==> config.mk <==
export PLATFORM = asap7
export DESIGN_NAME = paddle_sched
export DESIGN_NICKNAME = d
export VERILOG_FILES = /design/src/rtl/paddle_sched.sv
export SDC_FILE = /design/constraint.sdc
export NUM_CORES = 1
export LEC_CHECK = 0
export BUFFER_PORTS_ARGS = -buffer_cell BUFx4_ASAP7_75t_R
export CORE_MARGIN = 1.2
export CORE_UTILIZATION = 62
export CORNER = TC
export CTS_CLUSTER_DIAMETER = 40
export DETAILED_ROUTE_END_ITERATION = 6
export PLACE_DENSITY = 0.83
export SLEW_MARGIN = 15
export SYNTH_ARGS = -nofsm -noshare
export SYNTH_HDL_FRONTEND = slang
export SYNTH_SLANG_ARGS = --single-unit
==> constraint.sdc <==
# times in ps, capacitances in fF
create_clock -name clk -period 830 [get_ports clk]
set_input_delay 83 -clock clk [delete_from_list [all_inputs] [get_ports clk]]
set_output_delay 83 -clock clk [all_outputs]
set_load 2 [all_outputs]
==> src/rtl/paddle_sched.sv <==
// Pong paddle controller: picks each paddle's move source (buttons or CPU tracking),
// applies a hold-to-accelerate step ramp and runs the recentre sequence between rallies.
module paddle_sched #(
    parameter int unsigned Y_MIN       = 0,
    parameter int unsigned Y_MAX       = 480,
    parameter int unsigned Y_CENTER    = 240,
    parameter int unsigned STEP_MAX    = 4,
    parameter int unsigned RAMP_FRAMES = 8,
    parameter int unsigned DEAD_ZONE   = 4
) (
    input  logic       clk,
    input  logic       rst_n,
    input  logic       frame_tick,
    input  logic       run,
    input  logic       recenter,
    input  logic       up_l_n,
    input  logic       down_l_n,
    input  logic       up_r_n,
    input  logic       down_r_n,
    input  logic       cpu_r,
    input  logic [9:0] ball_y,
    output logic [9:0] y_pos_l,
    output logic [9:0] y_pos_r,
    output logic       busy,
    output logic       update
);

    localparam int unsigned HoldMax = STEP_MAX * RAMP_FRAMES;
    localparam int unsigned HoldW   = $clog2(HoldMax + 1);

    localparam logic [10:0] YMin    = 11'(Y_MIN);
    localparam logic [10:0] YMax    = 11'(Y_MAX);
    localparam logic [10:0] YCtr    = 11'(Y_CENTER);
    localparam logic [10:0] StepMax = 11'(STEP_MAX);
    localparam logic [10:0] DeadZ   = 11'(DEAD_ZONE);
    localparam logic [9:0]  YCtr10  = 10'(Y_CENTER);

    typedef enum logic [1:0] {StHold, StPlay, StCenter} state_e;
    typedef enum logic [1:0] {DirNone, DirUp, DirDown} dir_e;

    typedef struct packed {
        logic [9:0]       y;
        logic [HoldW-1:0] hold;
    } move_t;

    state_e           state_q;
    logic [HoldW-1:0] hold_l_q, hold_r_q;
    dir_e             last_l_q, last_r_q;

    dir_e             dir_l, dir_r;
    move_t            mv_l, mv_r;
    logic [9:0]       ctr_l, ctr_r;

    function automatic dir_e btn_dir(input logic up_n, input logic dn_n);
        case ({up_n, dn_n})
            2'b10:   return DirDown;
            2'b01:   return DirUp;
            default: return DirNone;
        endcase
    endfunction

    function automatic dir_e cpu_dir(input logic [9:0] ball, input logic [9:0] y);
        logic [10:0] b;
        logic [10:0] p;
        b = {1'b0, ball};
        p = {1'b0, y};
        if (b > p + DeadZ) return DirDown;
        if (b + DeadZ < p) return DirUp;
        return DirNone;
    endfunction

    // A new or absent direction restarts the ramp before the step is taken.
    function automatic move_t ramp_move(input logic [9:0] y, input logic [HoldW-1:0] hold,
                                        input dir_e dir, input dir_e last);
        logic [HoldW-1:0] eff;
        int unsigned      step_i;
        logic [10:0]      step;
        logic [10:0]      p;
        move_t            m;
        eff    = (dir == DirNone || dir != last) ? '0 : hold;
        step_i = 1 + 32'(eff) / RAMP_FRAMES;
        if (step_i > STEP_MAX) step_i = STEP_MAX;
        step = 11'(step_i);
        p    = {1'b0, y};
        case (dir)
            DirDown: p = (p + step > YMax) ? YMax : p + step;
            DirUp:   p = (p < YMin + step) ? YMin : p - step;
            default: ;
        endcase
        m.y    = p[9:0];
        m.hold = (dir == DirNone) ? '0 : (32'(eff) >= HoldMax) ? eff : eff + 1'b1;
        return m;
    endfunction

    function automatic logic [9:0] center_move(input logic [9:0] y);
        logic [10:0] p;
        p = {1'b0, y};
        if (p + StepMax <= YCtr)      p = p + StepMax;
        else if (p < YCtr)            p = YCtr;
        else if (p >= YCtr + StepMax) p = p - StepMax;
        else                          p = YCtr;
        return p[9:0];
    endfunction

    always_comb begin
        dir_l = btn_dir(up_l_n, down_l_n);
        dir_r = cpu_r ? cpu_dir(ball_y, y_pos_r) : btn_dir(up_r_n, down_r_n);
        mv_l  = ramp_move(y_pos_l, hold_l_q, dir_l, last_l_q);
        mv_r  = ramp_move(y_pos_r, hold_r_q, dir_r, last_r_q);
        ctr_l = center_move(y_pos_l);
        ctr_r = center_move(y_pos_r);
    end

    always_ff @(posedge clk or negedge rst_n) begin
        if (!rst_n) begin
            state_q  <= StHold;
            y_pos_l  <= YCtr10;
            y_pos_r  <= YCtr10;
            hold_l_q <= '0;
            hold_r_q <= '0;
            last_l_q <= DirNone;
            last_r_q <= DirNone;
            busy     <= 1'b0;
            update   <= 1'b0;
        end else begin
            update <= 1'b0;
            case (state_q)
                StHold: begin
                    hold_l_q <= '0;
                    hold_r_q <= '0;
                    last_l_q <= DirNone;
                    last_r_q <= DirNone;
                    if (recenter) begin
                        state_q <= StCenter;
                        busy    <= 1'b1;
                    end else if (run) begin
                        state_q <= StPlay;
                    end
                end
                StPlay: begin
                    // Leaving PLAY swallows a coincident frame_tick.
                    if (recenter || !run) begin
                        state_q  <= recenter ? StCenter : StHold;
                        busy     <= recenter;
                        hold_l_q <= '0;
                        hold_r_q <= '0;
                        last_l_q <= DirNone;
                        last_r_q <= DirNone;
                    end else if (frame_tick) begin
                        y_pos_l  <= mv_l.y;
                        y_pos_r  <= mv_r.y;
                        hold_l_q <= mv_l.hold;
                        hold_r_q <= mv_r.hold;
                        last_l_q <= dir_l;
                        last_r_q <= dir_r;
                        update   <= (mv_l.y != y_pos_l) || (mv_r.y != y_pos_r);
                    end
                end
                StCenter: begin
                    hold_l_q <= '0;
                    hold_r_q <= '0;
                    last_l_q <= DirNone;
                    last_r_q <= DirNone;
                    if (y_pos_l == YCtr10 && y_pos_r == YCtr10) begin
                        state_q <= StHold;
                        busy    <= 1'b0;
                    end else if (frame_tick) begin
                        y_pos_l <= ctr_l;
                        y_pos_r <= ctr_r;
                        update  <= (ctr_l != y_pos_l) || (ctr_r != y_pos_r);
                    end
                end
                default: begin
                    state_q <= StHold;
                    busy    <= 1'b0;
                end
            endcase
        end
    end

endmodule

==> results of run 1 <==
## state kept, by name (all words and copies together) (netlist names)
register	flops
busy	1
update	1
state_q	2
hold_l_q	6
last_r_q	2
y_pos_r	10
y_pos_l	10
last_l_q	2
hold_r_q	6
## cell families after synthesis
kind of cell	count (synthesis)	share of synthesized area, %
compound gates	230	35.8
simple gates	201	24.0
buf+inv	113	8.52
xor+xnor	44	9.34
flops	40	20.0
fa+ha+maj	9	2.23
other cells	1	0.0577
## how the worst min path moves through the flow
| stage | end | slack (ps) | cells after the start |
|---|---|---|---|
| finish | hold_l_q[4] | 38 | 1 |
| global route | hold_l_q[4] | 39 | 1 |
| CTS | hold_l_q[4] | 41 | 1 |
| detailed placement | last_r_q[1] | 58 | 1 |
| global placement | last_r_q[1] | 58 | 1 |
| floorplan | last_r_q[1] | 56 | 1 |
## worst max-delay path, delay by kind of cell (launching register included)
kind | cells | cell delay (ps)
xor+xnor | 1 | 26
simple gates | 9 | 364
flops | 1 | 91
buf+inv | 1 | 18
fa+ha+maj | 2 | 68
compound gates | 8 | 233
## cell usage in the layout, fill, tap and decap left out, types with 19 or more instances in the layout
cell type    synthesis  layout
AND2x2              29      29
AND3x1              31      31
AO21x1              59      59
BUFx4                0      46
DFFASRHQNx1         40      40
INVx1               69      69
NAND2x1             38      38
NOR2x1              19      19
OA21x2              34      34
OAI21x1             25      25
OR2x2               20      20
OR3x1               34      34
TIEHIx1              1      40
XNOR2x2             34      34
## power by group through the flow
stage / logic [mW] / registers (mW) / clock network (mW)
floorplan: 0.345 / 0.0719 / 0
global route: 0.409 / 0.0927 / 0.0395
finish: 0.396 / 0.0914 / 0.0375
CTS: 0.382 / 0.0942 / 0.0377
detailed placement: 0.381 / 0.0956 / 0
global placement: 0.377 / 0.0950 / 0
## per-layer routing
layer | global-route usage (%) | vias to the layer above | wire [um]
M3 | 26.9 | 556 | 978
M1 | - | 2374 | -
M4 | 1.98 | 46 | 245
M6 | 0 | 0 | 0
M7 | 0 | - | 0
M5 | 2.76 | 0 | 42
M2 | 26.9 | 3518 | 562
## cell type report
cell class                 instances  share of cell area (%)
clock buffer                       6                   0.822
clock inverter                     2                   0.210
inverter                          70                    3.69
multi-input combinational        484                    65.0
sequential                        40                    18.2
tap                               80                    2.80
tie                               40                    2.10
timing repair buffer              61                    7.17
## stage by stage
| stage | instance area (um^2) | utilization [%] | power (mW) |
|---|---|---|---|
| 5_1_grt | 83.3 | 70.0 | 0.541 |
| 3_5_place_dp | 82.0 | 68.9 | 0.476 |
| 4_1_cts | 82.8 | 69.6 | 0.514 |
| 2_1_floorplan | 77.6 | - | 0.417 |
| 3_3_place_gp | 82.0 | 68.9 | 0.472 |
| 6_report | 83.3 | 70.0 | 0.525 |
## timing repair
item,in CTS,in global routing
setup endpoints to repair,0,1
setup buffers,0,6
endpoints found under the hold margin,0,0
==> summary.txt, run 1 <==
Critical path
  – Critical path required time: 885 ps
  – Crit Path Max Fanout: 9
  – CP max-delay cell: DFFASRHQNx1
  – Startpoint Class: flop
  – Cells along the critical path: OR5x2 > XNOR2x1 > AO21x1 > OR4x1 > OA22x2 > AO31x2 > AO22x2 > OR3x1 > FAx1 > INVx1 > FAx1 > AND4x1 > AND3x1 > AOI22x1 > OAI21x1 > AND4x1 > AO221x1 > NOR2x1 > OR2x2 > OR5x1 > OA31x2
  – Setup crit end: update
  – Crit Path Category: flop to flop
  – CP Data Arrival Time: 863 ps
  – Crit-path max cell delay: 91 ps
  – Worst r2r src: y_pos_r[2]
  – Crit path from: y_pos_r[2]
  – R2r setup slk: 21 ps
  – R2R depth: 21
  – RR Endpoint: update
  – CP Capture Type: flop

Job
  – Max_cap viols: 0

Logic synthesis
  – Syn Area/Cell: 0.119 um^2
  – Count leader, synth: INVx1
  – Cell count after synthesis: 638
  – Synth async-reset ratio: 100%
  – Synth warnings: 1
  – Sequential fraction of the synthesis area: 20.0%
  – Synth area leader: DFFASRHQNx1
  – Top cells by area, synth: DFFASRHQNx1, XNOR2x2, AO21x1, OA21x2, NAND2x1
  – Distinct cells, synth: 47
  – FF+latch count, synth: 40
  – Ys flop type: DFFASRHQNx1
  – Netlist Area Pre-Place: 75.8 um^2
  – Share of the synthesized area in the top cell type: 20.0%
  – Leading cell types by count after synthesis: INVx1, AO21x1, DFFASRHQNx1, NAND2x1, BUFx2

CTS
  – Root Driver: BUFx4
  – Sink Count: 40
  – Num CTS Buffers: 5
  – Hold-fix buffers, CTS: 0
  – Worst-Skew Late Latency: 59 ps
  – Htree depth: 2
  – Worst-path clk slew: 26 ps
  – TritonCTS clock tree: built
  – CTS max path bufs: 2
  – Post-CTS Resized: 0

Placement
  – # port buffers: 41
  – Routability Congestion: 0.648
  – Pre-CTS setup slack: 28.1 ps
  – Hpwl dp: 1.40 mm
  – DP Cell Count: 769

STA
  – Final period util: 97.4%
  – Setup TNS: 0 ps
  – Final worst slack: 21.2 ps
  – Worst-Margin Slew: 202 ps
  – Final Hold Fails: 0
  – Min Tclk post-route: 809 ps
  – Fin Hold WS: 37.9 ps
  – Worst Skew: 3.99 ps
  – Worst slew margin: 37.0%
  – Setup-violating endpoint count in the final report: 0
  – Max Slew Vio Count: 0
  – RSZ-0062 raised after global routing: no
  – F_max: 1.24 GHz

Global routing
  – Number of global-route vias before repair: 5,924
  – Pin count of the biggest net entering global routing: 41
  – First-pass GRT wire length: 2.91 mm
  – Remaining Overflow, GRT: 0
  – Global-route usage over all layers: 12.1%

Power and ir drop
  – Sw frac: 47.7%
  – Net Sw Power: 0.250 mW
  – Pwr dens: 6300 nW/um^2
  – Clock network power share: 7.2%
  – Static Leak: 62.7 nW
  – Sequential share of power: 17.4%
  – Worst VDD drop: 4.90 mV
  – Logic pwr share: 75.4%
  – P_int: 0.275 mW

Floorplanning
  – Core area: 119 um^2
  – Initial Util: 63.7%
  – # rows: 40
  – IO Pins: 42
  – Chip height: 13.5 um
  – Horiz. Die Dim: 13.5 um
  – Die area: 181 um^2

Final layout
  – ANT cells: 0
  – Non-filler cells, final: 783
  – Area grow syn2layout: 9.88%
  – Fin nets: 729
  – Multi-input gate area: 54.2 um^2
  – Share of layout cells above drive strength 1: 32.6%
  – FILL cells: 641
  – Register area: 15.2 um^2

Detailed routing
  – Drt drc: 0
  – Vias after detailed routing: 6,494
  – Total wire length: 1.83 mm
  – Drt wl/cell: 2.34 um
  – DRT iter0 DRCs: 249
  – Detail Route Antenna Nets: 0
  – Pre-Repair DR Iteration Count: 4
  – Vias per cell: 8.29

Min path
  – Worst Hold Class: input port to async pin

Status
  – Outcome: finished, final reports clean
No activity file was read; power rests on OpenSTA's default activity.
==> run 2, diff against run 1 <==
CORE_ASPECT_RATIO = 0.6   (was not set)
MAX_ROUTING_LAYER = M5   (was not set)
==> run 2 against run 1 <==
Against the previous run:
- die area up 0.96%
- first-iteration DRC count down 4.0%
- setup slack worse by 5.7 ps
==> summary.txt, run 2 (synthesized netlist as in run 1, its figures left out) <==
Status
  – Outcome: finished, final reports clean

Job
  – Max_cap viols: 0

Critical path
  – CP max-delay cell: DFFASRHQNx1
  – Startpoint Class: flop
  – Worst r2r src: y_pos_r[6]
  – Cells along the critical path: BUFx3 > OR4x1 > OR3x1 > OA21x2 > OR4x1 > OA22x2 > AO31x2 > AO22x2 > OR3x1 > FAx1 > INVx1 > FAx1 > AND4x1 > AND3x1 > AOI22x1 > OAI21x1 > AND4x1 > AO221x1 > NOR2x1 > OR2x2 > OR5x1 > OA31x2
  – Crit Path Category: flop to flop
  – CP Data Arrival Time: 868 ps
  – Crit path from: y_pos_r[6]
  – Crit Path Max Fanout: 9
  – CP Capture Type: flop
  – R2R depth: 22
  – Crit-path max cell delay: 75 ps
  – Critical path required time: 884 ps

Final layout
  – ANT cells: 0
  – Core Util, Final: 69.7%
  – Fin nets: 730
  – FILL cells: 637
  – Largest regs: y_pos_l: 10 flops, y_pos_r: 10 flops
  – Most frequent cells in the layout: INVx1, AO21x1, BUFx4, DFFASRHQNx1, TIEHIx1
  – Commonest non-fill, non-tap cell in the layout: INVx1
  – Share of layout cells above drive strength 1: 32.7%
  – Area grow syn2layout: 9.23%

Power and ir drop
  – Pwr dens: 6370 nW/um^2
  – Clock network power share: 6.7%
  – Net Sw Power: 0.256 mW
  – Power, Total: 0.528 mW
  – Worst VDD drop: 2.07 mV
  – P_int: 0.272 mW
  – Logic pwr share: 76.0%
  – Sw frac: 48.4%
  – Static Leak: 62.7 nW
  – Sequential share of power: 17.4%

Floorplanning
  – Initial Util: 63.8%
  – Die area: 183 um^2
  – # rows: 31
  – Core area: 119 um^2
  – IO Pins: 42
  – Chip height: 11.0 um
  – Horiz. Die Dim: 16.7 um

Placement
  – Pre-CTS setup slack: 20.3 ps
  – # port buffers: 41
  – Hpwl dp: 1.55 mm
  – Routability Congestion: 0.705

CTS
  – TritonCTS clock tree: built
  – Num CTS Buffers: 5
  – Worst-Skew Late Latency: 59 ps
  – Sink Count: 40
  – Worst-path clk slew: 29 ps
  – Htree depth: 2
  – CTS max path bufs: 2
  – Root Driver: BUFx4

Detailed routing
  – Pre-Repair DR Iteration Count: 5
  – Total wire length: 1.95 mm
  – Detail Route Antenna Nets: 0
  – Vias after detailed routing: 6,697
  – Drt drc: 0
  – Drt wl/cell: 2.54 um
  – Vias per cell: 8.74
  – DRT iter0 DRCs: 239

STA
  – Worst Skew: 4.48 ps
  – Worst-Margin Slew: 204 ps
  – F_max: 1.23 GHz
  – Setup-violating endpoint count in the final report: 0
  – Worst slew margin: 36.1%
  – Final Hold Fails: 0
  – Max Slew Vio Count: 0
  – Final worst slack: 15.6 ps
  – Final period util: 98.1%
  – Min Tclk post-route: 814 ps

Global routing
  – Pin count of the biggest net entering global routing: 41
  – First-pass GRT wire length: 3.03 mm
  – Number of global-route vias before repair: 5,805
  – Global-route usage over all layers: 16.4%
  – Remaining Overflow, GRT: 0

Min path
  – Worst Hold Class: input port to async pin
## run 2: changes by cell type in the layout (fill, tap and decap cells not counted), sizes merged
cell | before | now
INV | 72 | 73
## run 2: final timing paths
| path | to | slack (ps) |
|---|---|---|
| min reg2reg | last_r_q[1] | 58 |
| max | update | 16 |
| min | last_l_q[0] | 41 |
| max in group asynchronous | y_pos_r[5] | 733 |
| min in group clk | state_q[0] | 48 |
| max reg2reg | update | 16 |
## run 2: cell type report
class	instances	area, um^2	area share [%]
clock inverters	3	0.277	0.334
flip-flops and latches	40	15.2	18.3
inverters	70	3.08	3.71
well taps	62	1.81	2.18
clock buffers	5	0.510	0.616
repair buffers	62	6.08	7.34
multi-input cells	484	54.2	65.4
tie cells	40	1.75	2.11
## run 2: power groups by stage
stage               Sequential (mW)  Clock, mW  Combinational [mW]
finish                       0.0917     0.0351               0.401
floorplan                    0.0719          0               0.345
detailed placement           0.0956          0               0.384
CTS                          0.0942     0.0354               0.385
global placement             0.0948          0               0.379
global route                 0.0927     0.0370               0.415
## run 2: metal layers
| metal | wire length [um] | track usage (%) | share of wire (%) |
|---|---|---|---|
| M7 | 0 | - | 0 |
| M6 | 0 | - | 0 |
| M5 | 29 | 1.17 | 1.5 |
| M4 | 424 | 5.78 | 22 |
| M3 | 848 | 22.4 | 44 |
| M2 | 647 | 32.2 | 33 |
## run 2: timing repair
action	4_1_cts	5_1_grt
hold buffers	0	0
setup buffers	0	6
resized for setup	0	0
endpoints found under the setup margin	0	1
## run 2: critical path: cells and delay by family, from the launching register on
family,cells,cell delay [ps]
AND/OR/NAND/NOR,10,376
AO/OA/AOI/OAI,8,230
flip-flops,1,75
adder cells (fa/ha/maj),2,70
buffers and inverters,2,53
## run 2: per-stage QoR
stage               area (um^2)  std cells  setup TNS [ps]  hold WS [ps]
floorplan                  77.6        677               0          55.8
global placement           81.5        752               0          57.6
detailed placement         81.5        752               0          58.2
CTS                        82.3        760               0          42.2
global route               82.8        766           -2.96          41.8
finish                     82.8        766               0          41.1
==> run 3, diff against run 2 <==
PLACE_DENSITY = not set   (was 0.83)
PLACE_DENSITY_LB_ADDON = 0.2   (was not set)
==> run 3 against run 2 <==
Against the previous run:
- first-iteration DRC count grew 0.42%
- clock skew grew 0.42 ps
- final cell count shrank 0.65%
- sequential share of layout area grew 0.084 points
- setup slack gained 5.0 ps
- die area is the same
- hold slack lost 4.9 ps
- critical path depth shrank 1
- highest routed layer unchanged
==> summary.txt, run 3 (synthesized netlist as in run 1, its figures left out) <==
Status
  – Outcome: finished, final reports clean

Global routing
  – Number of global-route vias before repair: 5,756
  – Remaining Overflow, GRT: 0
  – First-pass GRT wire length: 3.02 mm
  – Global-route usage over all layers: 16.4%
  – Pin count of the biggest net entering global routing: 41

Power and ir drop
  – Worst VDD drop: 2.16 mV
  – Pwr dens: 6370 nW/um^2
  – Static Leak: 62.3 nW
  – Power, Total: 0.525 mW

Job
  – Max_cap viols: 0

STA
  – Max Slew Vio Count: 0
  – RSZ-0062 raised after global routing: no
  – Min Tclk post-route: 809 ps
  – Worst Skew: 4.91 ps
  – Worst slew margin: 36.2%
  – F_max: 1.24 GHz
  – Setup TNS: 0 ps
  – Final Hold Fails: 0
  – Setup-violating endpoint count in the final report: 0
  – Final period util: 97.5%
  – Worst-Margin Slew: 204 ps
  – Fin Hold WS: 36.2 ps

Floorplanning
  – Die area: 183 um^2
  – Initial Util: 63.8%
  – Core area: 119 um^2
  – Horiz. Die Dim: 16.7 um
  – IO Pins: 42
  – Chip height: 11.0 um
  – # rows: 31

Final layout
  – Most frequent cells in the layout: INVx1, AO21x1, BUFx4, DFFASRHQNx1, TIEHIx1
  – Largest regs: y_pos_l: 10 flops, y_pos_r: 10 flops
  – Area grow syn2layout: 8.73%
  – Register area: 15.2 um^2
  – Fin nets: 725
  – ANT cells: 0
  – Multi-input gate area: 54.2 um^2
  – FILL cells: 619
  – Commonest non-fill, non-tap cell in the layout: INVx1
  – Share of layout cells above drive strength 1: 32.2%

CTS
  – Num CTS Buffers: 5
  – TritonCTS clock tree: built
  – Root Driver: BUFx4
  – Htree depth: 2
  – Worst-path clk slew: 29 ps
  – Worst-Skew Late Latency: 61 ps
  – Post-CTS Resized: 0
  – Sink Count: 40
  – CTS max path bufs: 2

Detailed routing
  – Pre-Repair DR Iteration Count: 5
  – Total wire length: 1.93 mm
  – DRT iter0 DRCs: 240
  – Drt drc: 0
  – Drt wl/cell: 2.54 um
  – Detail Route Antenna Nets: 0
  – Vias per cell: 8.84
  – Vias after detailed routing: 6,731

Placement
  – # port buffers: 41
  – Hpwl dp: 1.51 mm
  – Routability Congestion: 0.720

Critical path
  – Crit Path Max Fanout: 9
  – Cells along the critical path: OR5x2 > XNOR2x1 > AO21x1 > OR4x1 > OA22x2 > AO31x2 > AO22x2 > OR3x1 > FAx1 > INVx1 > FAx1 > AND4x1 > AND3x1 > AOI22x1 > OAI21x1 > AND4x1 > AO221x1 > NOR2x1 > OR2x2 > OR5x1 > OA31x2
  – Crit Path Category: flop to flop
  – Crit-path max cell delay: 93 ps
  – Critical path required time: 887 ps
  – CP max-delay cell: DFFASRHQNx1
  – Startpoint Class: flop
  – CP Data Arrival Time: 866 ps
  – CP Capture Type: flop

Min path
  – Worst Hold Class: input port to async pin
run 3: cell count changes in the layout (fill, tap and decap cells not counted), sizes merged:
cell,delta
BUF,-5
run 3: through the flow:
step | setup slack (ps) | std cells | utilization (%) | area [um^2]
floorplan | 27.2 | 677 | - | 77.6
global placement | 39.3 | 752 | 68.6 | 81.5
detailed placement | 25.5 | 752 | 68.6 | 81.5
CTS | 25.0 | 760 | 69.3 | 82.3
global route | 1.05 | 761 | 69.4 | 82.5
finish | 20.5 | 761 | 69.4 | 82.5
run 3: layer usage:
layer,global-route usage (%),wire [um],up-vias
M1,-,-,2367
M2,34.1,701,3549
M3,20.8,793,751
M4,5.46,403,64
M5,1.37,32,0
M6,-,0,0
M7,-,0,-
run 3: what timing repair did:
action                     CTS  global route
hold buffers                 0             0
setup buffers                0             1
setup endpoints to repair    0             1
run 3: worst paths after layout:
check,depth (start not counted),slack (ps),start,endpoint
max,21,21,y_pos_r[5],update
max in group asynchronous,1,738,rst_n,y_pos_r[5]
min reg2reg,1,57,last_r_q[1],last_r_q[1]
min,1,36,rst_n,y_pos_l[8]
min in group clk,2,47,run,state_q[0]
max reg2reg,21,21,y_pos_r[5],update
run 3: final cells by class:
class                      count  area share [%]
multi-input combinational    484            65.7
tie                           40            2.12
timing repair buffer          57            6.91
clock inverter                 3           0.336
clock buffer                   5           0.619
inverter                      70            3.73
sequential                    40            18.4
tap                           62            2.19
run 3: power breakdown:
part	total (mW)	internal (mW)	switching [mW]
Sequential	0.0915	0.0619	0.0296
Combinational	0.398	0.194	0.203
Clock	0.0361	0.0129	0.0232
Total	0.525	0.269	0.256
run 3: critical path: cells and delay by family (launching register included):
kind	cells	cell delay (ps)
compound gates	8	230
xor+xnor	1	27
fa+ha+maj	2	73
buf+inv	1	19
flops	1	93
simple gates	9	361
